===== config.mk =====
export PLATFORM = asap7
export DESIGN_NAME = mem_dump_sequencer
export DESIGN_NICKNAME = d
export VERILOG_FILES = /design/src/rtl/mem_dump_pkg.sv /design/src/rtl/read_latency_timer.sv /design/src/rtl/mem_dump_sequencer.sv
export SDC_FILE = /design/constraint.sdc
export NUM_CORES = 1
export LEC_CHECK = 0
export ABC_AREA = 0
export ABC_CLOCK_PERIOD_IN_PS = 370
export BUFFER_PORTS_ARGS = -buffer_cell BUFx2_ASAP7_75t_R
export CORE_MARGIN = 0.5
export CORE_UTILIZATION = 54
export CORNER = TC
export CTS_CLUSTER_SIZE = 10
export DETAILED_ROUTE_END_ITERATION = 16
export PLACE_DENSITY = 0.86
export SLEW_MARGIN = 10
export SYNTH_ARGS = -nofsm -noshare
export SYNTH_HDL_FRONTEND = slang
export SYNTH_SLANG_ARGS = --single-unit

===== constraint.sdc =====
# times in ps, capacitances in fF
create_clock -name clk -period 370 [get_ports clk]
set_input_delay 74 -clock clk [delete_from_list [all_inputs] [get_ports clk]]
set_output_delay 74 -clock clk [all_outputs]
set_load 2 [all_outputs]

===== src/rtl/mem_dump_pkg.sv =====
// ---------------------------------------------------------------------------
// mem_dump_pkg
// Shared constants for the memory dump sequencer: default parameter values,
// latency-counter width and the FSM state encoding.
// ---------------------------------------------------------------------------
package mem_dump_pkg;

    localparam int ADDR_W_DEF   = 16;
    localparam int DATA_W_DEF   = 32;
    localparam int READ_LAT_DEF = 2;

    // Latency counter is 4 bits wide, which covers READ_LAT up to 15.
    localparam int LAT_W = 4;

    typedef logic [2:0] state_t;

    localparam state_t ST_IDLE    = 3'd0;
    localparam state_t ST_ISSUE   = 3'd1;
    localparam state_t ST_WAIT    = 3'd2;
    localparam state_t ST_PRESENT = 3'd3;
    localparam state_t ST_DONE    = 3'd4;

endpackage


===== src/rtl/read_latency_timer.sv =====
// ---------------------------------------------------------------------------
// read_latency_timer
// Loadable down-counter with a zero flag. Loaded while the sequencer issues
// a read, counted down while it waits for read data.
//
// Ports:
//   clk, rst_n  clock, asynchronous active-low reset
//   load        load cnt with load_val (has priority over en)
//   load_val    value to load
//   en          decrement by one when nonzero
//   zero        cnt == 0
// ---------------------------------------------------------------------------
module read_latency_timer
    import mem_dump_pkg::*;
(
    input  logic             clk,
    input  logic             rst_n,
    input  logic             load,
    input  logic [LAT_W-1:0] load_val,
    input  logic             en,
    output logic             zero
);

    logic [LAT_W-1:0] cnt;

    always_ff @(posedge clk or negedge rst_n) begin
        if (!rst_n) begin
            cnt <= '0;
        end else if (load) begin
            cnt <= load_val;
        end else if (en && cnt != '0) begin
            cnt <= cnt - LAT_W'(1);
        end
    end

    assign zero = (cnt == '0);

endmodule


===== src/rtl/mem_dump_sequencer.sv =====
// ---------------------------------------------------------------------------
// mem_dump_sequencer
// Walks a contiguous range of data-memory addresses through the control
// unit's inference read port and presents each word on a valid/ready
// output towards the board display path.
//
// Ports:
//   clk, rst_n        clock, asynchronous active-low reset
//   start             begin a dump (only looked at while idle)
//   base_addr, count  first address and word count, latched on start
//   infer, infer_addr inference request / read address to control unit
//   infer_data        read data from control unit (READ_LAT cycles later)
//   out_data/out_addr captured word and its address
//   out_valid/ready   output handshake
//   busy              high whenever not idle
//   done              one-cycle pulse at the end of a dump
//   checksum          (only with MEM_DUMP_CHECKSUM_EN) running modular sum
//                     of every transferred word, cleared on start
//
// Build option: define MEM_DUMP_CHECKSUM_EN to add the checksum output.
// ---------------------------------------------------------------------------
module mem_dump_sequencer
    import mem_dump_pkg::*;
#(
    parameter int ADDR_W   = ADDR_W_DEF,
    parameter int DATA_W   = DATA_W_DEF,
    parameter int READ_LAT = READ_LAT_DEF
) (
    input  logic              clk,
    input  logic              rst_n,
    input  logic              start,
    input  logic [ADDR_W-1:0] base_addr,
    input  logic [ADDR_W-1:0] count,
    output logic              infer,
    output logic [ADDR_W-1:0] infer_addr,
    input  logic [DATA_W-1:0] infer_data,
    output logic [DATA_W-1:0] out_data,
    output logic [ADDR_W-1:0] out_addr,
    output logic              out_valid,
    input  logic              out_ready,
    output logic              busy,
    output logic              done
`ifdef MEM_DUMP_CHECKSUM_EN
    ,
    output logic [DATA_W-1:0] checksum
`endif
);

    // ISSUE loads READ_LAT-1 and WAIT spends READ_LAT cycles counting to 0,
    // so data is sampled READ_LAT cycles after the address went out.
    localparam logic [LAT_W-1:0] LAT_INIT = LAT_W'(READ_LAT - 1);

    state_t            state;
    logic [ADDR_W-1:0] cur_addr;
    logic [ADDR_W-1:0] remaining;
    logic              lat_zero;
    logic              xfer;

    assign xfer = (state == ST_PRESENT) && out_ready;

    read_latency_timer u_timer (
        .clk      (clk),
        .rst_n    (rst_n),
        .load     (state == ST_ISSUE),
        .load_val (LAT_INIT),
        .en       (state == ST_WAIT),
        .zero     (lat_zero)
    );

    always_ff @(posedge clk or negedge rst_n) begin
        if (!rst_n) begin
            state     <= ST_IDLE;
            cur_addr  <= '0;
            remaining <= '0;
            out_data  <= '0;
            out_addr  <= '0;
        end else begin
            case (state)
                ST_IDLE: begin
                    if (start) begin
                        cur_addr  <= base_addr;
                        remaining <= count;
                        state     <= (count != '0) ? ST_ISSUE : ST_DONE;
                    end
                end
                ST_ISSUE: state <= ST_WAIT;
                ST_WAIT: begin
                    if (lat_zero) begin
                        out_data <= infer_data;
                        out_addr <= cur_addr;
                        state    <= ST_PRESENT;
                    end
                end
                ST_PRESENT: begin
                    if (xfer) begin
                        remaining <= remaining - ADDR_W'(1);
                        cur_addr  <= cur_addr + ADDR_W'(1);  // wraps naturally
                        state     <= (remaining == ADDR_W'(1)) ? ST_DONE : ST_ISSUE;
                    end
                end
                ST_DONE: state <= ST_IDLE;
                default: state <= ST_IDLE;
            endcase
        end
    end

`ifdef MEM_DUMP_CHECKSUM_EN
    always_ff @(posedge clk or negedge rst_n) begin
        if (!rst_n) begin
            checksum <= '0;
        end else if (state == ST_IDLE && start) begin
            checksum <= '0;
        end else if (xfer) begin
            checksum <= checksum + out_data;
        end
    end
`endif

    // The address register feeds the read port directly; it is stable for
    // the whole ISSUE/WAIT/PRESENT span of each word.
    assign infer_addr = cur_addr;
    assign infer      = (state == ST_ISSUE) || (state == ST_WAIT) || (state == ST_PRESENT);
    assign out_valid  = (state == ST_PRESENT);
    assign busy       = (state != ST_IDLE);
    assign done       = (state == ST_DONE);

endmodule


# Word level (Yosys, flattened, before mapping)
# Cells that the tools add are included.
[word_totals] ff_bits=87 in_bits=68 output_inout_bits=68 elab_cells=45
[classes] n_addsub=3 eq_ne=8 muxes=14 n_reduce_logical=14
[op_table] op="$mux 16" count=4
[op_table] op="$pmux 16 s2" count=2
[op_table] op="$add 16x1->16 const B" count=1
[op_table] op="$eq 16x1->1 const B" count=1
[op_table] op="$reduce_bool 16->1" count=1
[op_table] op="$sub 16x1->16 const B" count=1
[op_table] op="$mux 3" count=5
[op_table] op="$pmux 3 s4" count=1
[op_table] op="$mux 4" count=2
[op_table] op="$eq 3x2->1 const B" count=2
[op_table] op="$reduce_and 3->1" count=2
[op_table] op="$logic_not 4->1" count=1
[op_table] op="$ne 2x2->1 const B" count=2
[op_table] op="$reduce_bool 2->1" count=2
[op_table] op="$reduce_bool 4->1" count=1
[op_table] op="$sub 4x1->4 const B" count=1
[op_table] op="$eq 3x1->1 const B" count=1
[op_table] op="$eq 3x3->1 const B" count=1
[op_table] op="$logic_not 3->1" count=1
[op_table] op="$reduce_bool 3->1" count=1
[op_table] op="$logic_and 1x1->1" count=2
[op_table] op="$logic_or 1x1->1" count=2
[op_table] op="$ne 2x1->1 const B" count=1
[op_table] op="$reduce_and 2->1" count=1

# Logic depth before layout (Yosys ltp)
# Gate-level depths: netlist of run 1.
[logic_depth] ltp_word=4 depth_mapped=10 depth_no_buf=6

# By module
# From an unflattened synthesis of run 1, not the netlist that was laid out.
[hier_totals] cells_unflattened=512 area_unflattened_um2=70.144
[modules_own_cells] mod="mem_dump_sequencer" n_inst=1 cells_per_inst=486 area_per_inst_um2=66.412 seq_area_each_um2=31.464
[modules_own_cells] mod="read_latency_timer" n_inst=1 cells_per_inst=26 area_per_inst_um2=3.732 seq_area_each_um2=1.516

# Least setup slack after synthesis of run 1
# Ideal clock, no wire load.
[synth_timing] kind="register -> register" start="register cur_addr[0], in the netlist infer_addr[0]" end="register cur_addr[15], in the netlist infer_addr[15]" setup_time_ps=21.7 arrival_time_ps=301.9 setup_slack_ps=46.3 stages_incl_launch_ff=6 path_buffers=0 synth_period_minus_slack_ps=323.7 path_cell_list="DFFASRHQNx1 -> OR5x1 -> OR4x2 -> OR5x1 -> NAND3x1 -> AND4x2"
[synth_between] elab_chain_len=3
[synth_lines] element="start, declared" line_no="mem_dump_sequencer.sv:54" rtl="logic [ADDR_W-1:0] cur_addr;"
[synth_lines] element="start signal, assigned" line_no="mem_dump_sequencer.sv:81" rtl="cur_addr <= base_addr;"
[synth_lines] element="start signal, assigned" line_no="mem_dump_sequencer.sv:97" rtl="cur_addr <= cur_addr + ADDR_W'(1);"
[synth_lines] element="$add 16x1->16" line_no="mem_dump_sequencer.sv:97"
[synth_lines] element="$mux 16" line_no="mem_dump_sequencer.sv:95" rtl="if (xfer) begin"
[synth_lines] element="$pmux 16 s2" line_no="mem_dump_sequencer.sv:78" rtl="case (state)"
# Every way passes these cells. The select of a mux whose other input is x is not followed.
# A chain may end at the register's enable or synchronous reset.

# Worst setup path in the final report of run 1
[layout_timing] start="register state[1]" end="register out_addr[14]"
[layout_between] elab_chain_len=2
[layout_lines] element="start, declared" line_no="mem_dump_sequencer.sv:53" rtl="state_t state;"
[layout_lines] element="start signal, assigned" line_no="mem_dump_sequencer.sv:83" rtl="state <= (count != '0) ? ST_ISSUE : ST_DONE;"
[layout_lines] element="start signal, assigned" line_no="mem_dump_sequencer.sv:98" rtl="state <= (remaining == ADDR_W'(1)) ? ST_DONE : ST_ISSUE;"
[layout_lines] element="$eq 3x2->1" line_no="mem_dump_sequencer.sv:78"
[layout_lines] element="$reduce_and 2->1 (no source line)"
[layout_lines] element="end signal, assigned" line_no="mem_dump_sequencer.sv:90" rtl="out_addr <= cur_addr;"
[layout_lines] element="end, declared" line_no="mem_dump_sequencer.sv:38" rtl="output logic [ADDR_W-1:0] out_addr,"
# Every way passes these cells.

==> flow_summary.json, run 1 <==
{
  "status": "completed",
  "seqPwrFrac_pct": 36.5,
  "cp-end-kind": "register",
  "power_switching_w": 0.000671,
  "wl_um": 1360,
  "synthToLayoutAreaGrowth_pct": 25.3,
  "switching_share_pct": 40.4,
  "fin_setup_tns_ps": 0,
  "fin_crit_sh_pct": 99.3,
  "finalCriticalPeriod_ps": 368,
  "die_h_um": 12.3,
  "cts-root-buf": "BUFx4",
  "dieWidth_um": 12.3,
  "grt_max_degree": 97,
  "fin_nets": 774,
  "p_leak_nw": 56.0,
  "async_flop_share_pct": 100,
  "first_global_vias": 4848,
  "ctsResizeCount": 0,
  "grt_overflow_total": 0,
  "cts.path.max_buffers": 2,
  "vias": 5372,
  "startpoint_type": "register",
  "power_frac_clock_pct": 11.1,
  "yosys.area_share.xor_xnor_pct": 0.490,
  "worst-setup-path-type": "register to register",
  "synth.avg_cell_area_um2": 0.139,
  "rows": 41,
  "synth_compound_area_share_pct": 24.1,
  "dp_hpwl_um": 1000,
  "clk_pin_slew_worst_paths_ps": 27,
  "antenna_cells": 0,
  "drive_above_1_share_pct": 35.3,
  "synth-seq-cells": 87,
  "syn_inst": 491,
  "p_per_area_mw_per_mm2": 19400,
  "synthAdderAreaFrac_pct": 0,
  "core_area_um2": 124,
  "yosysWarnings": 1,
  "clock-sinks": 87,
  "required_ps": 417,
  "ant_nets": 0,
  "setup_violations": 0,
  "fp.dieArea_um2": 150,
  "grt_pass1_wl_um": 2200,
  "synth_comb_area_leader": "compound AO/OA/AOI/OAI gates",
  "wire_per_inst_um": 1.72,
  "synth_area_um2": 68.5,
  "clock_skew_ps": 4.30,
  "fmax_ghz": 2.72,
  "tightest_slew_ps": 213,
  "holdCritPathClass": "input port to async pin",
  "synth_cell_type_count": 30,
  "p_int_w": 0.000989,
  "maxSlewHeadroom_pct": 33.3,
  "portBuffers": 135,
  "ir_drop_v": 0.0110,
  "setup_ws_ps": 2.41,
  "clk_latency_ps": 64,
  "rsz0062_at_grt": "false",
  "slew_viol_final": 0,
  "numCtsBuffers": 9,
  "preCtsSetupSlack_ps": 35.4,
  "hold_viol_final": 0,
  "grt_use_total_pct": 11.1,
  "max_cap_viol_count": 0,
  "place.gp.congestion": 0.578,
  "io_pins": 136,
  "avgViaCountPerCell": 6.77,
  "drt_iter0_drc": 207,
  "start_util_pct": 55.3,
  "drcViolationCount": 0,
  "synth-simple-area-share_pct": 18.8,
  "cts_tree": "done",
  "seq_area_frac_synth_pct": 48.2,
  "firstDrtPassIters": 4,
  "synthFlopType": "DFFASRHQNx1",
  "cp_max_fo": 96,
  "htreeDepth": 3,
  "p_comb_share_pct": 52.4,
  "arrival_ps": 414
}
critical path: stages (launching register included):
cell	delay, ps
DFFASRHQNx1	85
INVx1	38
AND3x1	47
NAND3x1	17
BUFx10	35
NAND2x1	39
OA21x2	28
repair_timing:
item / in CTS / in global routing
hold buffers: 0 / 0
endpoints found under the setup margin: 0 / 1
setup buffers: 0 / 3
cells in the final DEF, fill, tap and decap left out, types with 14 or more instances in the layout:
| cell type | Yosys | layout |
|---|---|---|
| TIEHIx1 | 1 | 87 |
| DFFASRHQNx1 | 87 | 87 |
| OA21x2 | 66 | 66 |
| AO21x1 | 29 | 29 |
| BUFx2 | 27 | 134 |
| AOI21x1 | 14 | 14 |
| INVx1 | 80 | 80 |
| AND3x1 | 17 | 17 |
| OR3x1 | 16 | 16 |
| NAND2x1 | 57 | 57 |
logic make-up (layout without fill, tap and decap cells):
family / after synthesis / count (layout)
flops: 87 / 87
xor+xnor: 2 / 2
simple gates: 139 / 139
other cells: 1 / 87
buf+inv: 110 / 244
compound gates: 152 / 152
routing by layer:
metal | global-route usage (%) | routed length [um]
M7 | 0 | 0
M5 | 3.80 | 51
M2 | 26.1 | 465
M4 | 2.33 | 151
M6 | 0 | 0
M3 | 22.5 | 694
sequential cells by signal (all words and copies together), names as in the netlist:
name,count
out_data,32
infer_addr,16
out_addr,16
remaining,16
u_timer.cnt,4
state,3
stage by stage:
step	cells	hold slack [ps]	power [W]	util (%)	area (um^2)
2_1_floorplan	577	52.8	0.00127	-	72.2
3_3_place_gp	774	56.8	0.00145	67.6	83.6
3_5_place_dp	774	57.8	0.00147	67.6	83.6
4_1_cts	790	11.7	0.00165	69.1	85.5
5_1_grt	793	8.43	0.00172	69.3	85.8
6_report	793	9.78	0.00166	69.3	85.8
final cells by class:
class | instances | area, um^2
Clock buffer | 12 | 1.53
Fill cell | 635 | 38.0
Sequential cell | 87 | 33.0
Multi-Input combinational cell | 293 | 29.7
Clock inverter | 4 | 0.408
Tie cell | 87 | 3.81
Timing Repair Buffer | 148 | 11.5
Inverter | 80 | 3.50
Tap cell | 82 | 2.39
path summary, 6_finish.rpt:
check / slack, ps / depth (start not counted) / startpoint / endpoint
setup / recovery: 2 / 6 / state[1]$_DFFE_PN0P_ / out_addr[14]$_DFFE_PN0P_
min in group clk: 28 / 2 / infer_data[29] / out_data[29]$_DFFE_PN0P_
hold reg to reg: 56 / 1 / remaining[7]$_DFFE_PN0P_ / remaining[7]$_DFFE_PN0P_
max in group asynchronous: 253 / 2 / rst_n / infer_addr[13]$_DFFE_PN0P_
hold / removal: 10 / 1 / rst_n / out_data[16]$_DFFE_PN0P_
setup reg to reg: 2 / 6 / state[1]$_DFFE_PN0P_ / out_addr[14]$_DFFE_PN0P_
power by group through the flow:
stage | registers, W | clock network (W) | logic (W)
global placement | 0.000611 | 0 | 0.000841
global route | 0.000615 | 0.000194 | 0.000907
floorplan | 0.000589 | 0 | 0.000684
detailed placement | 0.000616 | 0 | 0.000855
CTS | 0.000607 | 0.000187 | 0.000858
finish | 0.000606 | 0.000184 | 0.000870
synthesized netlist by cell type, types with 2 or more instances:
library cell   n  area, um^2
DFFASRHQNx1   87        33.0
INVx1         80        3.50
OA21x2        66        6.74
NAND2x1       57        4.99
AO21x1        29        2.54
BUFx2         27        1.97
AND3x1        17        1.49
OR3x1         16        1.40
AOI21x1       14        1.63
AND4x1        10        1.02
AO22x1        10        1.31
AND2x2         9       0.787
OAI22x1        9        1.31
OAI21x1        8       0.933
NOR2x1         7       0.612
OR4x1          7       0.714
OR5x1          7       0.816
OA211x2        6       0.700
AO32x1         5       0.583
AOI22x1        4       0.583
BUFx3          3       0.262
OR2x2          3       0.262
AND5x1         2       0.233
NAND3x1        2       0.321
Power figures use the tool's default switching activity.
==> inputs of run 2 (changes only) <==
Settings changed: REMOVE_ABC_BUFFERS from default to 1.
==> run 2 against run 1 <==
Final cell count fell by 0.25%. Sequential power barely moved. Largest power group unchanged. Highest routed layer unchanged. Non-clock buffer count fell by 2. Maximum frequency rose by 5.7%. Die area did not move. Critical path depth fell by 3. Via count fell by 2.0%.
==> flow_summary.json, run 2 (synthesized netlist as in run 1, its figures left out) <==
{
  "avgViaCountPerCell": 6.65,
  "max_cap_viol_count": 0,
  "holdCritPathClass": "input port to register",
  "p_leak_nw": 55.5,
  "drt_iter0_drc": 129,
  "dp_hpwl_um": 980,
  "clock_skew_ps": 5.01,
  "dieWidth_um": 12.3,
  "power_frac_clock_pct": 11.0,
  "htreeDepth": 3,
  "first_global_vias": 4746,
  "firstDrtPassIters": 4,
  "finalCriticalPeriod_ps": 348,
  "setup_ws_ps": 22.3,
  "cp-end-kind": "output port",
  "drive_above_1_share_pct": 35.1,
  "fin_total_pwr_w": 0.00164,
  "worst-setup-path-type": "register to output port",
  "hold_viol_final": 0,
  "setup_violations": 0,
  "start_util_pct": 55.3,
  "fin_nets": 772,
  "required_ps": 296,
  "die_h_um": 12.3,
  "wl_um": 1350,
  "ctsResizeCount": 0,
  "top_register": "out_data",
  "p_int_w": 0.000989,
  "dp.cells": 775,
  "portBuffers": 135,
  "largest_register_ffs": 32,
  "fmax_ghz": 2.88,
  "power_switching_w": 0.000655,
  "slew_viol_final": 0,
  "cp_max_fo": 12,
  "tightest_slew_ps": 163,
  "place.gp.congestion": 0.547,
  "numCtsBuffers": 9,
  "p_comb_share_pct": 52.2,
  "drcViolationCount": 0,
  "p_per_area_mw_per_mm2": 19200,
  "synthToLayoutAreaGrowth_pct": 24.9,
  "grt_use_total_pct": 11.1,
  "grt_overflow_total": 0,
  "fin_setup_tns_ps": 0,
  "rows": 41,
  "fin_crit_sh_pct": 94.0,
  "final_common_cell": "BUFx2",
  "rsz0062_at_grt": "false",
  "status": "completed",
  "preCtsSetupSlack_ps": 30.8,
  "antenna_cells": 0,
  "startpoint_type": "register",
  "fp.dieArea_um2": 150,
  "wire_per_inst_um": 1.71,
  "seqPwrFrac_pct": 36.8,
  "clk_pin_slew_worst_paths_ps": 26,
  "clock-sinks": 87,
  "arrival_ps": 274,
  "ctsHoldBuffers": 0,
  "ant_nets": 0,
  "grt_max_degree": 97,
  "instances_no_fill": 791,
  "cts-root-buf": "BUFx4",
  "io_pins": 136,
  "cts.path.max_buffers": 2,
  "maxSlewHeadroom_pct": 49.1,
  "clk_latency_ps": 64,
  "layout_common_cells": "BUFx2 (136), DFFASRHQNx1 (87), TIEHIx1 (87)",
  "switching_share_pct": 39.8,
  "grt_pass1_wl_um": 2190,
  "core_area_um2": 124,
  "vias": 5264,
  "cts_tree": "done",
  "cts_setup_buffers": 0,
  "ir_drop_v": 0.0112
}
-- run 2: changes by cell type in the layout (fill, tap and decap cells not counted), sizes merged --
cell / before / now
INV: 84 / 81
BUF: 160 / 161
-- run 2: power groups by stage --
stage                     combinational, W  sequential (W)  clock [W]
after floorplan                   0.000652        0.000601          0
after global placement            0.000842        0.000608          0
after detailed placement          0.000854        0.000613          0
after CTS                         0.000858        0.000605   0.000183
after global routing              0.000898        0.000616   0.000192
final                             0.000858        0.000606   0.000180
-- run 2: cell type report --
type                    count  area [um^2]
tie cells                  87         3.81
inverters                  80         3.50
flip-flops and latches     87         33.0
repair buffers            146         11.2
clock inverters             1       0.0875
well taps                  82         2.39
clock buffers              15         1.82
multi-input cells         293         29.7
fillers                   603         38.2
-- run 2: stage by stage --
step / hold slack, ps / utilization (%) / area (um^2)
2_1_floorplan: 52.8 / - / 70.0
3_3_place_gp: 56.8 / 67.6 / 83.6
3_5_place_dp: 58.5 / 67.6 / 83.6
4_1_cts: 26.6 / 69.1 / 85.5
5_1_grt: 23.6 / 69.1 / 85.5
6_report: 28.0 / 69.1 / 85.5
-- run 2: worst paths after layout --
kind / from / to / slack [ps] / cells after the start
worst min-delay path: count[10] / remaining[10]$_DFFE_PN0P_ / 28 / 3
worst max register to register: infer_addr[1]$_DFFE_PN0P_ / infer_addr[15]$_DFFE_PN0P_ / 28 / 5
min in group asynchronous: rst_n / out_data[31]$_DFFE_PN0P_ / 30 / 1
worst max-delay path: state[1]$_DFFE_PN0P_ / out_valid / 22 / 3
worst min register to register: remaining[7]$_DFFE_PN0P_ / remaining[7]$_DFFE_PN0P_ / 57 / 1
max in group asynchronous: rst_n / out_addr[10]$_DFFE_PN0P_ / 235 / 2
-- run 2: critical path, stage by stage (launching register included) --
cell and delay (ps):
DFFASRHQNx1 84, OR3x1 44, INVx1 43, BUFx2 37
-- run 2: routing by layer --
metal	global-route usage, %	routed length, um
M6	0	0
M3	22.0	674
M7	0	0
M4	2.94	154
M2	26.5	474
M5	3.52	47
==> inputs of run 3 (changes only) <==
--- a/config.mk
+++ b/config.mk
@@ -16,4 +16,5 @@
 export PLACE_DENSITY = 0.86
 export REMOVE_ABC_BUFFERS = 1
+export SETUP_SLACK_MARGIN = 10.0
 export SLEW_MARGIN = 10
 export SYNTH_ARGS = -nofsm -noshare
==> constraint.sdc (replaced) <==
# times in ps, capacitances in fF
create_clock -name clk -period 370 [get_ports clk]
set_input_delay 74 -clock clk [delete_from_list [all_inputs] [get_ports clk]]
set_output_delay 74 -clock clk [all_outputs]
set_load 5 [all_outputs]
==> run 3 against run 2 <==
Die area did not move. Worst setup slack lost 9.8 ps. Non-clock buffer count increased by 1. Critical endpoint is now out_addr[11]$_DFFE_PN0P_.
==> flow_summary.json, run 3 (synthesized netlist as in run 1, its figures left out) <==
{
  "status": "completed",
  "dp_hpwl_um": 992,
  "htreeDepth": 3,
  "worstPathCellList": "INVx1 -> AND3x1 -> NAND3x1 -> BUFx10 -> NAND2x1 -> OA21x2",
  "fmax_ghz": 2.80,
  "clk_pin_slew_worst_paths_ps": 26,
  "grtUsagem4_pct": 2.65,
  "synthToLayoutAreaGrowth_pct": 24.9,
  "cp-end-kind": "register",
  "grt_max_degree": 97,
  "firstDrtPassIters": 3,
  "io_pins": 136,
  "ant_nets": 0,
  "drive_above_1_share_pct": 35.4,
  "drcViolationCount": 0,
  "grt_overflow_total": 0,
  "grt-busiest-layer": "M2",
  "wl_m2_um": 473,
  "max_cap_viol_count": 0,
  "wl_um": 1350,
  "clk_latency_ps": 65,
  "required_ps": 418,
  "drt_iter0_drc": 208,
  "cts_setup_buffers": 0,
  "switching_share_pct": 44.4,
  "p_per_area_mw_per_mm2": 20700,
  "core_area_um2": 124,
  "cts_tree": "done",
  "crit_family": "simple AND/OR/NAND/NOR gates",
  "layout_common_cells": "BUFx2 (134), DFFASRHQNx1 (87), TIEHIx1 (87)",
  "grt_use_m2_pct": 26.4,
  "tightest_slew_ps": 201,
  "reg2reg_slack_ps": 12,
  "whs_ps": 17.9,
  "fin_area_um2": 85.5,
  "crit_buf_inv": 2,
  "grt_use_total_pct": 11.2,
  "top_register": "out_data",
  "fin_crit_sh_pct": 96.6,
  "ctsResizeCount": 0,
  "holdCritPathClass": "input port to async pin",
  "wl_m4_um": 163,
  "portBuffers": 135,
  "grt_pass1_wl_um": 2220,
  "hold_viol_final": 0,
  "ir_drop_v": 0.0119,
  "p_leak_nw": 55.5,
  "cp_max_fo": 96,
  "arrival_ps": 405,
  "fin_nets": 773,
  "dieWidth_um": 12.3,
  "clock_skew_ps": 4.57,
  "die_h_um": 12.3,
  "p_comb_share_pct": 55.9,
  "nFillCells": 640,
  "final_common_cell": "BUFx2",
  "worst-setup-path-type": "register to register",
  "multiInputGateArea_um2": 29.7,
  "finalCriticalPeriod_ps": 358,
  "grt_use_m3_pct": 22.6,
  "power_switching_w": 0.000785,
  "start_util_pct": 55.3,
  "antenna_cells": 0,
  "place.gp.congestion": 0.552,
  "vias": 5276,
  "power_frac_clock_pct": 9.8,
  "dr_wl_m3_um": 661,
  "seqPwrFrac_pct": 34.2,
  "p_int_w": 0.000983,
  "numCtsBuffers": 9,
  "largest_register_ffs": 32,
  "wire_per_inst_um": 1.71,
  "rows": 41,
  "setup_violations": 0,
  "avgViaCountPerCell": 6.66,
  "placed_area_um2": 83.7,
  "rsz0062_at_grt": "false",
  "ctsHoldBuffers": 0,
  "slowest_delay_ps": 84,
  "fp.dieArea_um2": 150,
  "clock-sinks": 87,
  "maxSlewHeadroom_pct": 37.1,
  "startpoint_type": "register",
  "crit_slowest_cell": "DFFASRHQNx1",
  "slew_viol_final": 0,
  "first_global_vias": 4945,
  "cts.path.max_buffers": 2,
  "cts-root-buf": "BUFx4",
  "regArea_um2": 33.0
}
==> run 3: cell count changes in the layout (fill, tap and decap cells not counted), sizes merged <==
| cell | delta |
|---|---|
| BUF | -2 |
| INV | +3 |
==> run 3: worst register-to-register path, delay by kind of cell (launching register included) <==
family	cells	stage delay, ps
DFF	1	84
AOI/OAI and AO/OA	1	27
and+or+nand+nor	3	159
buffers and inverters	2	70
==> run 3: final timing paths <==
| check | end | startpoint | cells after the start |
|---|---|---|---|
| max | out_addr[11]$_DFFE_PN0P_ | state[1]$_DFFE_PN0P_ | 6 |
| min | out_data[6]$_DFFE_PN0P_ | rst_n | 1 |
| max reg2reg | out_addr[11]$_DFFE_PN0P_ | state[1]$_DFFE_PN0P_ | 6 |
| min reg2reg | remaining[7]$_DFFE_PN0P_ | remaining[7]$_DFFE_PN0P_ | 1 |
| max in group asynchronous | remaining[2]$_DFFE_PN0P_ | rst_n | 2 |
| min in group clk | remaining[4]$_DFFE_PN0P_ | count[4] | 3 |
==> run 3: area by class of cell <==
type / count / area share (%)
clock inverters: 4 / 0.358
multi-input cells: 293 / 34.7
repair buffers: 147 / 13.2
well taps: 82 / 2.80
clock buffers: 12 / 1.76
flip-flops and latches: 87 / 38.6
inverters: 80 / 4.11
tie cells: 87 / 4.45
==> run 3: metal layers <==
layer | vias to the layer above | part of all wire (%)
M1 | 1997 | -
M2 | 2787 | 35
M3 | 419 | 49
M4 | 71 | 12
M5 | 2 | 3.8
M6 | 0 | 0.074
M7 | - | 0
==> run 3: power groups by stage <==
stage / clock [W] / combinational, W / sequential (W)
global placement: 0 / 0.000970 / 0.000608
finish: 0.000174 / 0.000989 / 0.000605
detailed placement: 0 / 0.000983 / 0.000614
CTS: 0.000175 / 0.000987 / 0.000605
global route: 0.000183 / 0.00103 / 0.000615
floorplan: 0 / 0.000777 / 0.000601
==> run 3: stage by stage <==
step | setup TNS, ps | instances | utilization (%) | total power (W) | setup WS, ps
CTS | 0 | 792 | 69.1 | 0.00177 | 14.9
finish | 0 | 792 | 69.1 | 0.00177 | 12.5
global route | 0 | 792 | 69.1 | 0.00183 | 15.3
global placement | 0 | 776 | 67.6 | 0.00158 | 36.7
floorplan | -15667 | 547 | - | 0.00138 | -244
detailed placement | 0 | 776 | 67.6 | 0.00160 | 27.0
